===== src/rtl/csr_pkg.sv =====
`default_nettype none
// ============================================================================
// Module      : csr_pkg
// Description : CSR address map and read-select decode shared by the CSR
//               read and write units.
// Revision    : 1.0 - initial release
// ============================================================================
package csr_pkg;

  // User-level read-only counter aliases
  localparam logic [11:0] CSR_CYCLE     = 12'hC00;
  localparam logic [11:0] CSR_CYCLEH    = 12'hC80;
  localparam logic [11:0] CSR_INSTRET   = 12'hC02;
  localparam logic [11:0] CSR_INSTRETH  = 12'hC82;

  // Machine-level counter views of the same counters
  localparam logic [11:0] CSR_MCYCLE    = 12'hB00;
  localparam logic [11:0] CSR_MCYCLEH   = 12'hB80;
  localparam logic [11:0] CSR_MINSTRET  = 12'hB02;
  localparam logic [11:0] CSR_MINSTRETH = 12'hB82;

  localparam logic [11:0] CSR_MHARTID   = 12'hF14;
  localparam logic [11:0] CSR_TOHOST    = 12'h51E;

  // Which source feeds the read data register
  typedef enum logic [2:0] {
    SEL_CYCLE_LO   = 3'd0,
    SEL_CYCLE_HI   = 3'd1,
    SEL_INSTRET_LO = 3'd2,
    SEL_INSTRET_HI = 3'd3,
    SEL_HARTID     = 3'd4,
    SEL_TOHOST     = 3'd5,
    SEL_ILLEGAL    = 3'd6
  } csr_sel_e;

  // Map a CSR address to its read source; anything unmapped is illegal
  function automatic csr_sel_e csr_decode(input logic [11:0] addr);
    csr_sel_e sel;
    case (addr)
      CSR_CYCLE,    CSR_MCYCLE:    sel = SEL_CYCLE_LO;
      CSR_CYCLEH,   CSR_MCYCLEH:   sel = SEL_CYCLE_HI;
      CSR_INSTRET,  CSR_MINSTRET:  sel = SEL_INSTRET_LO;
      CSR_INSTRETH, CSR_MINSTRETH: sel = SEL_INSTRET_HI;
      CSR_MHARTID:                 sel = SEL_HARTID;
      CSR_TOHOST:                  sel = SEL_TOHOST;
      default:                     sel = SEL_ILLEGAL;
    endcase
    return sel;
  endfunction

endpackage
`default_nettype wire


===== src/rtl/csr_counter.sv =====
`default_nettype none
// ============================================================================
// Module      : csr_counter
// Description : Free-running wrap-around counter with increment enable.
// Revision    : 1.0 - initial release
// ============================================================================
module csr_counter #(
  parameter int COUNTER_W = 64
) (
  input  logic                 clk,
  input  logic                 rst,
  input  logic                 inc,
  output logic [COUNTER_W-1:0] count
);

  logic [COUNTER_W-1:0] count_q;
  logic [COUNTER_W-1:0] count_d;

  // Next count: add one when enabled; all-ones naturally wraps to zero
  always_comb begin
    count_d = count_q;
    if (inc) begin
      count_d = count_q + COUNTER_W'(1);
    end
  end

  // Count register
  always_ff @(posedge clk or posedge rst) begin
    if (rst) begin
      count_q <= '0;
    end else begin
      count_q <= count_d;
    end
  end

  assign count = count_q;

endmodule
`default_nettype wire


===== src/rtl/csr_read_unit.sv =====
`default_nettype none
// ============================================================================
// Module      : csr_read_unit
// Description : CSR read path. Owns the cycle and instret counters, decodes
//               the CSR address and returns registered read data one cycle
//               after an un-stalled request.
// Revision    : 1.0 - initial release
// ============================================================================
module csr_read_unit
  import csr_pkg::*;
#(
  parameter int size      = 32,
  parameter int COUNTER_W = 64,
  parameter int HART_ID   = 0
) (
  input  logic            clk,
  input  logic            rst,
  input  logic            stall,
  input  logic            csr_re,
  input  logic [11:0]     csr_addr,
  input  logic            inst_retire,
  input  logic [size-1:0] tohost_in,
  output logic [size-1:0] csr_rdata,
  output logic            csr_rvalid,
  output logic            csr_illegal
);

  logic [COUNTER_W-1:0] cycle_cnt;
  logic [COUNTER_W-1:0] instret_cnt;
  logic                 instret_inc;

  // A retirement during a stall is not counted; the instruction re-presents
  assign instret_inc = inst_retire & ~stall;

  csr_counter #(.COUNTER_W(COUNTER_W)) u_cycle_cnt (
    .clk   (clk),
    .rst   (rst),
    .inc   (1'b1),
    .count (cycle_cnt)
  );

  csr_counter #(.COUNTER_W(COUNTER_W)) u_instret_cnt (
    .clk   (clk),
    .rst   (rst),
    .inc   (instret_inc),
    .count (instret_cnt)
  );

  csr_sel_e        sel;
  logic [size-1:0] read_val;
  logic [size-1:0] rdata_q,   rdata_d;
  logic            rvalid_q,  rvalid_d;
  logic            illegal_q, illegal_d;

  // Decode the address, select the pre-increment counter value and form
  // the next response; a stall holds the previous response untouched
  always_comb begin
    sel       = csr_decode(csr_addr);
    read_val  = '0;
    rdata_d   = rdata_q;
    rvalid_d  = rvalid_q;
    illegal_d = illegal_q;

    case (sel)
      SEL_CYCLE_LO:   read_val = cycle_cnt[size-1:0];
      SEL_CYCLE_HI:   read_val = size'(cycle_cnt >> 32);
      SEL_INSTRET_LO: read_val = instret_cnt[size-1:0];
      SEL_INSTRET_HI: read_val = size'(instret_cnt >> 32);
      SEL_HARTID:     read_val = size'(HART_ID);
      SEL_TOHOST:     read_val = tohost_in;
      default:        read_val = '0;
    endcase

    if (!stall) begin
      if (csr_re) begin
        rvalid_d  = 1'b1;
        illegal_d = (sel == SEL_ILLEGAL);
        rdata_d   = read_val;
      end else begin
        rvalid_d  = 1'b0;
        illegal_d = 1'b0;
        rdata_d   = '0;
      end
    end
  end

  // Response registers
  always_ff @(posedge clk or posedge rst) begin
    if (rst) begin
      rdata_q   <= '0;
      rvalid_q  <= 1'b0;
      illegal_q <= 1'b0;
    end else begin
      rdata_q   <= rdata_d;
      rvalid_q  <= rvalid_d;
      illegal_q <= illegal_d;
    end
  end

  assign csr_rdata   = rdata_q;
  assign csr_rvalid  = rvalid_q;
  assign csr_illegal = illegal_q;

endmodule
`default_nettype wire

===== config.mk =====
export PLATFORM = ihp-sg13g2
export DESIGN_NAME = csr_read_unit
export DESIGN_NICKNAME = d
export VERILOG_FILES = /design/src/rtl/csr_pkg.sv /design/src/rtl/csr_counter.sv /design/src/rtl/csr_read_unit.sv
export SDC_FILE = /design/constraint.sdc
export NUM_CORES = 1
export LEC_CHECK = 0
export ABC_AREA = 0
export BUFFER_PORTS_ARGS = -buffer_cell sg13g2_buf_2
export CAP_MARGIN = 10
export CORE_UTILIZATION = 46
export DETAILED_ROUTE_END_ITERATION = 16
export PLACE_DENSITY = 0.7
export SYNTH_ARGS = -nofsm -noshare
export SYNTH_HDL_FRONTEND = slang
export SYNTH_SLANG_ARGS = --single-unit

===== constraint.sdc =====
create_clock -name clk -period 10.5 [get_ports clk]
set_clock_uncertainty 0.2 [all_clocks]
set_input_delay 1.575 -clock clk [delete_from_list [all_inputs] [get_ports clk]]
set_output_delay 1.575 -clock clk [all_outputs]
set_load 0.01 [all_outputs]

==> reports/metrics.yaml, run 1 <==
p_leak_nw: 1040
cts_hold_buf: 0
utilization: 0.540
final.setup.tns_ps: 0
clock_sinks: 162
clockBufferDepth: 3
ys.flop_type: "dfrbpq_1"
nWellTaps: 0
worstRegToRegCells: 5
postRouteWirelength_um: 28800
num_rows: 47
antenna_found_initial: 0
ys_ff_latch: 162
netlist_area_mm2: 0.0153
whs_path_depth: 1
whs_ps: 76.2
finish.net_count: 1033
slew_headroom: 0.800
finalWeightedCongestion: 0.522
timing.critical_path.cells: "buf_2 -> nand3b_1 -> nor4_2 -> nand4_1 -> buf_1 -> buf_1 -> nor3_1 -> xnor2_1"
critPathMaxFanout: 8
h-tree-depth: 5
drt_iter0_drc: 435
total_power_w: 0.00155
synth_top_cell_area_share: 0.520
endpoint_kind: "flip-flop"
min_period_over_period: 0.291
die_y_um: 217
p_per_area_mw_per_mm2: 89.0
drv_fanout: 1
yosysSeqAreaShare: 0.520
path_clk_slew_ps: 30
io_pins: 83
fin_crit_ps: 3050
vias: 6432
grt_setup_unrepaired: "no"
grt_max_degree: 17
crit_required_ps: 10540
avgSynthCellArea_um2: 18.0
arrival_ps: 3090
grt_pass1_vias: 6708
dpl.hpwl_um: 22600
peakVddDrop_mv: 0.996
ant_nets: 0
insertion_delay_ps: 370
max_stage_delay_ps: 290
violations: "max-fanout violations"
min_from: "u_cycle_cnt.count[63]$_DFF_PP0_"
post-place-ws_ps: 7100
postCtsSetupBuffers: 0
dr.pass1.iters: 4
via_per_inst: 6.54
synth_top_area_cell: "dfrbpq_1"
synth_area_leaders: "dfrbpq_1 52%, xnor2_1 8.8%, a22oi_1 4.6%"
startpoint_type: "input port"
max_freq_mhz: 328
cpMostUsedCell: "buf_1"
die_x_um: 217
worst_slack_ps: 7450
slew_viol_final: 0
ys_types: 30
crit_type: "input port to flip-flop"
synth.net_count: 897
die_area_mm2: 0.0471
synth_warnings: 1
hold_end: "u_cycle_cnt.count[63]$_DFF_PP0_"
antenna_cells: 0
cts_buffers: 49
setup_violations: 0
core_mm2: 0.0322
worstSetupStartpoint: "stall"
hold_class: "flip-flop to flip-flop"
initial_utilization: 0.473
drc_errors: 0
r2r-start: "u_cycle_cnt.count[1]$_DFF_PP0_"
maxCapViolations: 0
drt-wirelength-per-cell_um: 29.2
tightest_slew_ps: 501
port_buffers: 82
cts_root_buffer: "buf_8"
cts_tree: "done"
status: "complete, but fails checks"
area_growth_pct: 14.2
critPathSlowestCell: "nand4_1"
drive_above_1_share: 0.142
syn_inst: 848
r2r-end: "u_cycle_cnt.count[62]$_DFF_PP0_"
cts_resized: 0
ff2ff_setup_slack_ps: 8310
grt_usage: 0.0817
finalHoldViolations: 0
grt_first_pass_wirelength_um: 44900
globalRouteOverflowTotal: 0
==> cell usage in the layout, fill, tap and decap left out, types with 12 or more instances in the layout <==
master,Yosys,layout
dfrbpq_1,162,162
xnor2_1,93,93
buf_2,8,82
buf_1,56,75
nand2_1,74,74
a22oi_1,64,64
nand4_1,43,43
nand3_1,43,43
o21ai_1,38,38
nand2b_1,36,36
xor2_1,34,34
buf_8,5,33
a21oi_1,32,32
mux2_1,28,28
inv_1,24,26
nor2_1,23,23
nor3_1,21,21
buf_16,0,16
nor4_1,12,12
==> cell families after synthesis <==
group | Yosys count | share of synthesized area
AO/OA/AOI/OAI | 135 | 0.0880
XOR/XNOR | 127 | 0.121
flip-flops | 162 | 0.520
buffers and inverters | 96 | 0.0505
multiplexers | 28 | 0.0333
AND/OR/NAND/NOR | 300 | 0.187
==> registers in the layout, summed over array words and instances (netlist names) <==
signal               flops
u_instret_cnt.count     64
u_cycle_cnt.count       64
csr_rvalid               1
csr_illegal              1
csr_rdata               32
==> through the flow <==
step / area [um2] / std cells
after floorplan: 15300 / 848
after global placement: 15900 / 933
after detailed placement: 15900 / 933
after CTS: 17400 / 984
after global routing: 17400 / 984
final: 17400 / 984
==> worst max-delay path, delay by kind of cell <==
kind                   cells  cell delay, ps
AND/OR/NAND/NOR            4             970
buffers and inverters      3             420
XOR/XNOR                   1             110
==> cell usage after synthesis (4+ instances only) <==
cell type,n
buf_8,5
o21ai_1,38
and3_1,7
mux2_1,28
nand4_1,43
nor3_1,21
nor4_1,12
nand3_1,43
nand3b_1,4
inv_1,24
nand2_1,74
xnor2_1,93
nand2b_1,36
and2_1,9
a21oi_1,32
a22oi_1,64
nor4_2,7
dfrbpq_1,162
nor2_1,23
buf_1,56
and4_1,11
xor2_1,34
buf_2,8
==> routing by layer <==
metal,global-route usage,part of all wire,vias up,wire length [um]
Metal1,-,-,3374,-
Metal2,0.208,0.54,2942,15600
Metal3,0.125,0.43,116,12200
Metal4,0.00288,0.033,0,936
Metal5,0,0,-,0
==> power breakdown <==
group / switching (W) / internal (W)
clock network: 0.000200 / 0.000452
registers: 0.00000775 / 0.000843
logic: 0.0000266 / 0.0000202
total: 0.000234 / 0.00131
==> layout make-up <==
class,count,area [um2]
fillers,1700,14800
flip-flops and latches,162,7940
multi-input cells,590,6550
clock buffers,49,1500
repair buffers,157,1290
inverters,24,131
clock inverters,2,10.9
==> worst max path at each step <==
| stage | to | cells after the start |
|---|---|---|
| 2_1_floorplan | csr_illegal$_DFFE_PP0N_ | 1 |
| 3_3_place_gp | u_instret_cnt.count[61]$_DFFE_PP0P_ | 8 |
| 3_5_place_dp | u_instret_cnt.count[61]$_DFFE_PP0P_ | 8 |
| 4_1_cts | u_instret_cnt.count[61]$_DFFE_PP0P_ | 8 |
| 5_1_grt | u_instret_cnt.count[61]$_DFFE_PP0P_ | 8 |
| 6_report | u_instret_cnt.count[61]$_DFFE_PP0P_ | 8 |
No activity file was read; power rests on OpenSTA's default activity.
==> run 2, diff against run 1 <==
Settings changed: PLACE_DENSITY 0.7 to 0.73.
Clock period 10.5 ns to 2.7 ns, I/O delays scaled along.
==> reports/metrics.yaml, run 2 (synthesis gave the netlist of run 1 again) <==
status: "complete, but fails checks"
violations: "max-fanout violations"
postRouteWirelength_um: 29900  # +4.0%
area_growth_pct: 14.5
antenna_cells: 0  # unchanged
cts_root_buffer: "buf_8"
grt_usage: 0.0847  # +0.00305
arrival_ps: 2030  # -1060 ps
dpl.hpwl_um: 23200  # +2.6%
vias: 6591  # +2.5%
die_x_um: 217  # unchanged
path_clk_slew_ps: 30  # about the same
timing.critical_path.cells: "and4_1 -> nand4_1 -> nor3_1 -> nand4_1 -> xnor2_1"
layout_commonest_cell: "dfrbpq_1"
wl_metal2_um: 16000  # +2.6%
setup_violations: 0  # unchanged
grt_setup_unrepaired: "no"
max_stage_delay_ps: 510  # +220 ps
drt_iter0_drc: 387  # -11%
crit_type: "flip-flop to flip-flop"
dr.pass1.iters: 5  # +1
path_delay_family: "simple AND/OR/NAND/NOR gates"
finish.net_count: 1039  # +0.58%
fin_crit_ps: 1980
finalHoldViolations: 0  # unchanged
drc_errors: 0  # unchanged
critPathMaxFanout: 8  # unchanged
peakVddDrop_mv: 4.20  # +320%
drt-wirelength-per-cell_um: 30.2  # +3.3%
endpoint_kind: "flip-flop"
cts_buffers: 49  # unchanged
utilization: 0.542  # +0.00152
wl_metal3_um: 12500  # +2.4%
num_rows: 47  # unchanged
via_per_inst: 6.66  # +1.9%
slew_viol_final: 0  # unchanged
port_buffers: 82  # unchanged
die_y_um: 217  # unchanged
h-tree-depth: 5  # unchanged
crit_required_ps: 2750  # -7790 ps
path_buf_inv: 0  # -3
p_per_area_mw_per_mm2: 345  # +290%
max_freq_mhz: 504
cpMostUsedCell: "nand4_1"
dr_wl_metal4_um: 1380  # +47%
cts_hold_buf: 0  # unchanged
p_leak_nw: 1040  # -0.18%
tightest_slew_ps: 528  # +27.5 ps
hold_class: "input port to flip-flop"
initial_utilization: 0.473  # unchanged
nWellTaps: 0  # unchanged
startpoint_type: "flip-flop"
maxCapViolations: 0  # unchanged
grt_first_pass_wirelength_um: 46500  # +3.7%
die_area_mm2: 0.0471  # unchanged
critPathSlowestCell: "nor3_1"
grt_pass1_vias: 6770  # +0.92%
io_pins: 83  # unchanged
clockBufferDepth: 3  # unchanged
core_mm2: 0.0322  # unchanged
finalWeightedCongestion: 0.525  # +0.71%
drive_above_1_share: 0.144  # +0.00217
postCtsSetupBuffers: 0  # unchanged
insertion_delay_ps: 370  # about the same
cts_tree: "done"
globalRouteOverflowTotal: 0  # unchanged
final.setup.tns_ps: 0  # unchanged
drv_fanout: 1  # unchanged
mostFrequentLayoutCells: "162 x dfrbpq_1, 93 x xnor2_1, 84 x buf_2, 79 x buf_1, 74 x nand2_1"
clock_sinks: 162  # unchanged
cts_resized: 0  # unchanged
slew_headroom: 0.789  # -0.0110
antenna_found_initial: 0  # unchanged
min_period_over_period: 0.735
ant_nets: 0  # unchanged
grt_max_degree: 17  # unchanged
## run 2: worst paths after layout
check                                                     from                             endpoint  slack, ps  cells after the start
min                                                inst_retire   u_instret_cnt.count[0]$_DFFE_PP0P_         30                      3
max                             u_cycle_cnt.count[1]$_DFF_PP0_      u_cycle_cnt.count[36]$_DFF_PP0_        720                      5
max reg2reg                     u_cycle_cnt.count[1]$_DFF_PP0_      u_cycle_cnt.count[36]$_DFF_PP0_        720                      5
min in group asynchronous                                  rst  u_instret_cnt.count[42]$_DFFE_PP0P_        150                      2
min reg2reg                u_instret_cnt.count[27]$_DFFE_PP0P_  u_instret_cnt.count[27]$_DFFE_PP0P_         80                      1
max in group asynchronous                                  rst  u_instret_cnt.count[34]$_DFFE_PP0P_       1520                      5
## run 2: metrics by stage
stage	area [um2]	power (W)	setup WS, ps	instances	hold slack, ps
3_3_place_gp	16000	0.00351	705	939	74.8
2_1_floorplan	15300	0.00346	483	848	55.9
4_1_cts	17500	0.00605	725	990	6.48
3_5_place_dp	16000	0.00352	633	939	78.8
5_1_grt	17500	0.00617	554	990	13.1
6_report	17500	0.00603	715	990	34.4
## run 2: worst min-delay path: stages
cell	delay [ps]
buf_2	60
nand2b_1	50
xnor2_1	50
## run 2: routing by layer
metal   vias up  part of all wire  GRT usage
Metal1     3388                 -          -
Metal2     3054              0.53      0.218
Metal3      149              0.42      0.126
Metal4        0             0.046    0.00510
Metal5        -                 0          0
## run 2: cell type report
class	count	area, um2
Multi-Input combinational cell	590	6550
Fill cell	1702	14800
Sequential cell	162	7940
Clock buffer	49	1500
Clock inverter	2	10.9
Timing Repair Buffer	163	1340
Inverter	24	132
## run 2: where the power goes
| part | switching [W] | internal [W] | total (W) |
|---|---|---|---|
| clock | 0.000779 | 0.00176 | 0.00254 |
| sequential | 0.0000338 | 0.00328 | 0.00331 |
| combinational | 0.000104 | 0.0000793 | 0.000184 |
| total | 0.000917 | 0.00511 | 0.00603 |
==> run 3, diff against run 2 <==
Clock period 2.7 ns to 1.67 ns, I/O delays scaled along.
==> reports/metrics.yaml, run 3 (synthesis gave the netlist of run 1 again) <==
mostFrequentLayoutCells: "157 x dfrbpq_1, 146 x buf_1, 105 x buf_2, 93 x xnor2_1, 74 x nand2_1"
num_rows: 47  # unchanged
violations: "max-fanout violations"
h-tree-depth: 5  # unchanged
setup_violations: 0  # unchanged
drt-wirelength-per-cell_um: 28.5  # -5.6%
drt_iter0_drc: 532  # +37%
utilization: 0.588  # +0.0465
cts_root_buffer: "buf_8"
clockBufferDepth: 3  # unchanged
fin_area_mm2: 0.0190  # +8.6%
dp_cells: 1017  # +8.3%
vias: 7247  # +10%
globalRouteOverflowTotal: 0  # unchanged
peakVddDrop_mv: 14.9  # +260%
dpl_cell_area_mm2: 0.0167  # +4.5%
postRouteWirelength_um: 32000  # +6.8%
endpoint_kind: "flip-flop"
grt_pass1_vias: 7227  # +6.8%
layout_commonest_cell: "dfrbpq_1"
via_per_inst: 6.47  # -2.8%
drv_fanout: 1  # unchanged
finalWeightedCongestion: 0.521  # -0.88%
fin_crit_ps: 1650
critPathMaxFanout: 7  # -1
grt_setup_unrepaired: "yes"
die_x_um: 217  # unchanged
dpl.hpwl_um: 23800  # +2.8%
finish.net_count: 1169  # +13%
grt_max_degree: 17  # unchanged
p_leak_nw: 966  # -6.7%
max_freq_mhz: 606
die_area_mm2: 0.0471  # unchanged
core_mm2: 0.0322  # unchanged
area_growth_pct: 24.3
nWellTaps: 0  # unchanged
crit_type: "input port to flip-flop"
crit_required_ps: 1720  # -1030 ps
ant_nets: 0  # unchanged
insertion_delay_ps: 380  # about the same
slew_headroom: 0.857  # +0.0677
antenna_found_initial: 0  # unchanged
min_period_over_period: 0.987
maxCapViolations: 0  # unchanged
grt_first_pass_wirelength_um: 48100  # +3.4%
finalNonFillerCells: 1120  # +13%
path_clk_slew_ps: 30  # about the same
status: "complete, but fails checks"
tightest_slew_ps: 358  # -170 ps
startpoint_type: "input port"
port_buffers: 82  # unchanged
hold_class: "input port to flip-flop"
finalHoldViolations: 0  # unchanged
clock_sinks: 162  # unchanged
drc_errors: 0  # unchanged
dr.pass1.iters: 5  # unchanged
initial_utilization: 0.473  # unchanged
arrival_ps: 1700  # -330 ps
io_pins: 83  # unchanged
cts_buffers: 49  # unchanged
final.setup.tns_ps: 0  # unchanged
antenna_cells: 0  # unchanged
slew_viol_final: 0  # unchanged
grt_usage: 0.0880  # +0.00332
drive_above_1_share: 0.166  # +0.0216
p_per_area_mw_per_mm2: 519  # +50%
die_y_um: 217  # unchanged
cts_tree: "done"
==> run 3: cell count changes in the layout (fill, tap and decap cells not counted), moves of 4 or more <==
cell and delta:
nor3_1 -4, nor4_1 -4, buf_4 +4, nor3_2 +4
dlygate4sd3_1 +33, dfrbpq_1 -5, buf_2 +21, nor4_2 +4
dfrbpq_2 +5, buf_1 +67, buf_8 +4
==> run 3: layer usage <==
layer   up-vias  global-route usage  wire, um
Metal1     3641                   -         -
Metal2     3372               0.225     17100
Metal3      234               0.127     12900
Metal4        0              0.0117      2010
Metal5        -                   0         0
==> run 3: repair_timing <==
item | CTS | global route
resized for setup | 0 | 14
hold buffers | 31 | 2
setup buffers | 0 | 19
endpoints found under the setup margin | 0 | 42
hold endpoints to repair | 32 | 2
==> run 3: worst paths after layout <==
path | startpoint | to | slack [ps] | depth (start not counted)
worst min register to register | u_cycle_cnt.count[63]$_DFF_PP0_ | u_cycle_cnt.count[63]$_DFF_PP0_ | 80 | 1
min in group asynchronous | rst | u_cycle_cnt.count[7]$_DFF_PP0_ | 50 | 3
worst max register to register | u_cycle_cnt.count[3]$_DFF_PP0_ | u_cycle_cnt.count[23]$_DFF_PP0_ | 50 | 7
worst max-delay path | inst_retire | u_instret_cnt.count[61]$_DFFE_PP0P_ | 20 | 10
max in group asynchronous | rst | csr_rdata[19]$_DFFE_PP0N_ | 880 | 4
worst min-delay path | tohost_in[29] | csr_rdata[29]$_DFFE_PP0N_ | 30 | 3
==> run 3: report_power, final <==
group	internal (W)	switching [W]	total, W
Clock	0.00284	0.00127	0.00411
Sequential	0.00530	0.0000291	0.00533
Combinational	0.000188	0.000208	0.000396
==> run 3: final cells by class <==
type | count | area [um2]
clock inverter | 2 | 10.9
sequential | 162 | 7950
fill | 1621 | 13300
inverter | 24 | 136
clock buffer | 49 | 1500
timing repair buffer | 293 | 2750
multi-input combinational | 590 | 6620
==> run 3: metrics by stage <==
step	setup slack (ps)	power (W)	hold slack (ps)
after floorplan	114	0.00559	55.9
after global placement	39.8	0.00571	74.4
after detailed placement	-17.7	0.00571	76.0
after CTS	13.5	0.00985	4.46
after global routing	-48.2	0.0101	24.5
final	21.0	0.00984	33.5
==> run 3: worst max-delay path, stage by stage <==
cell           delay [ps]
dlygate4sd3_1         350
buf_2                  80
nand3b_1               90
buf_4                 100
nor4_2                180
nand4_1               160
buf_4                 120
buf_4                 100
nor3_1                140
xnor2_1               120
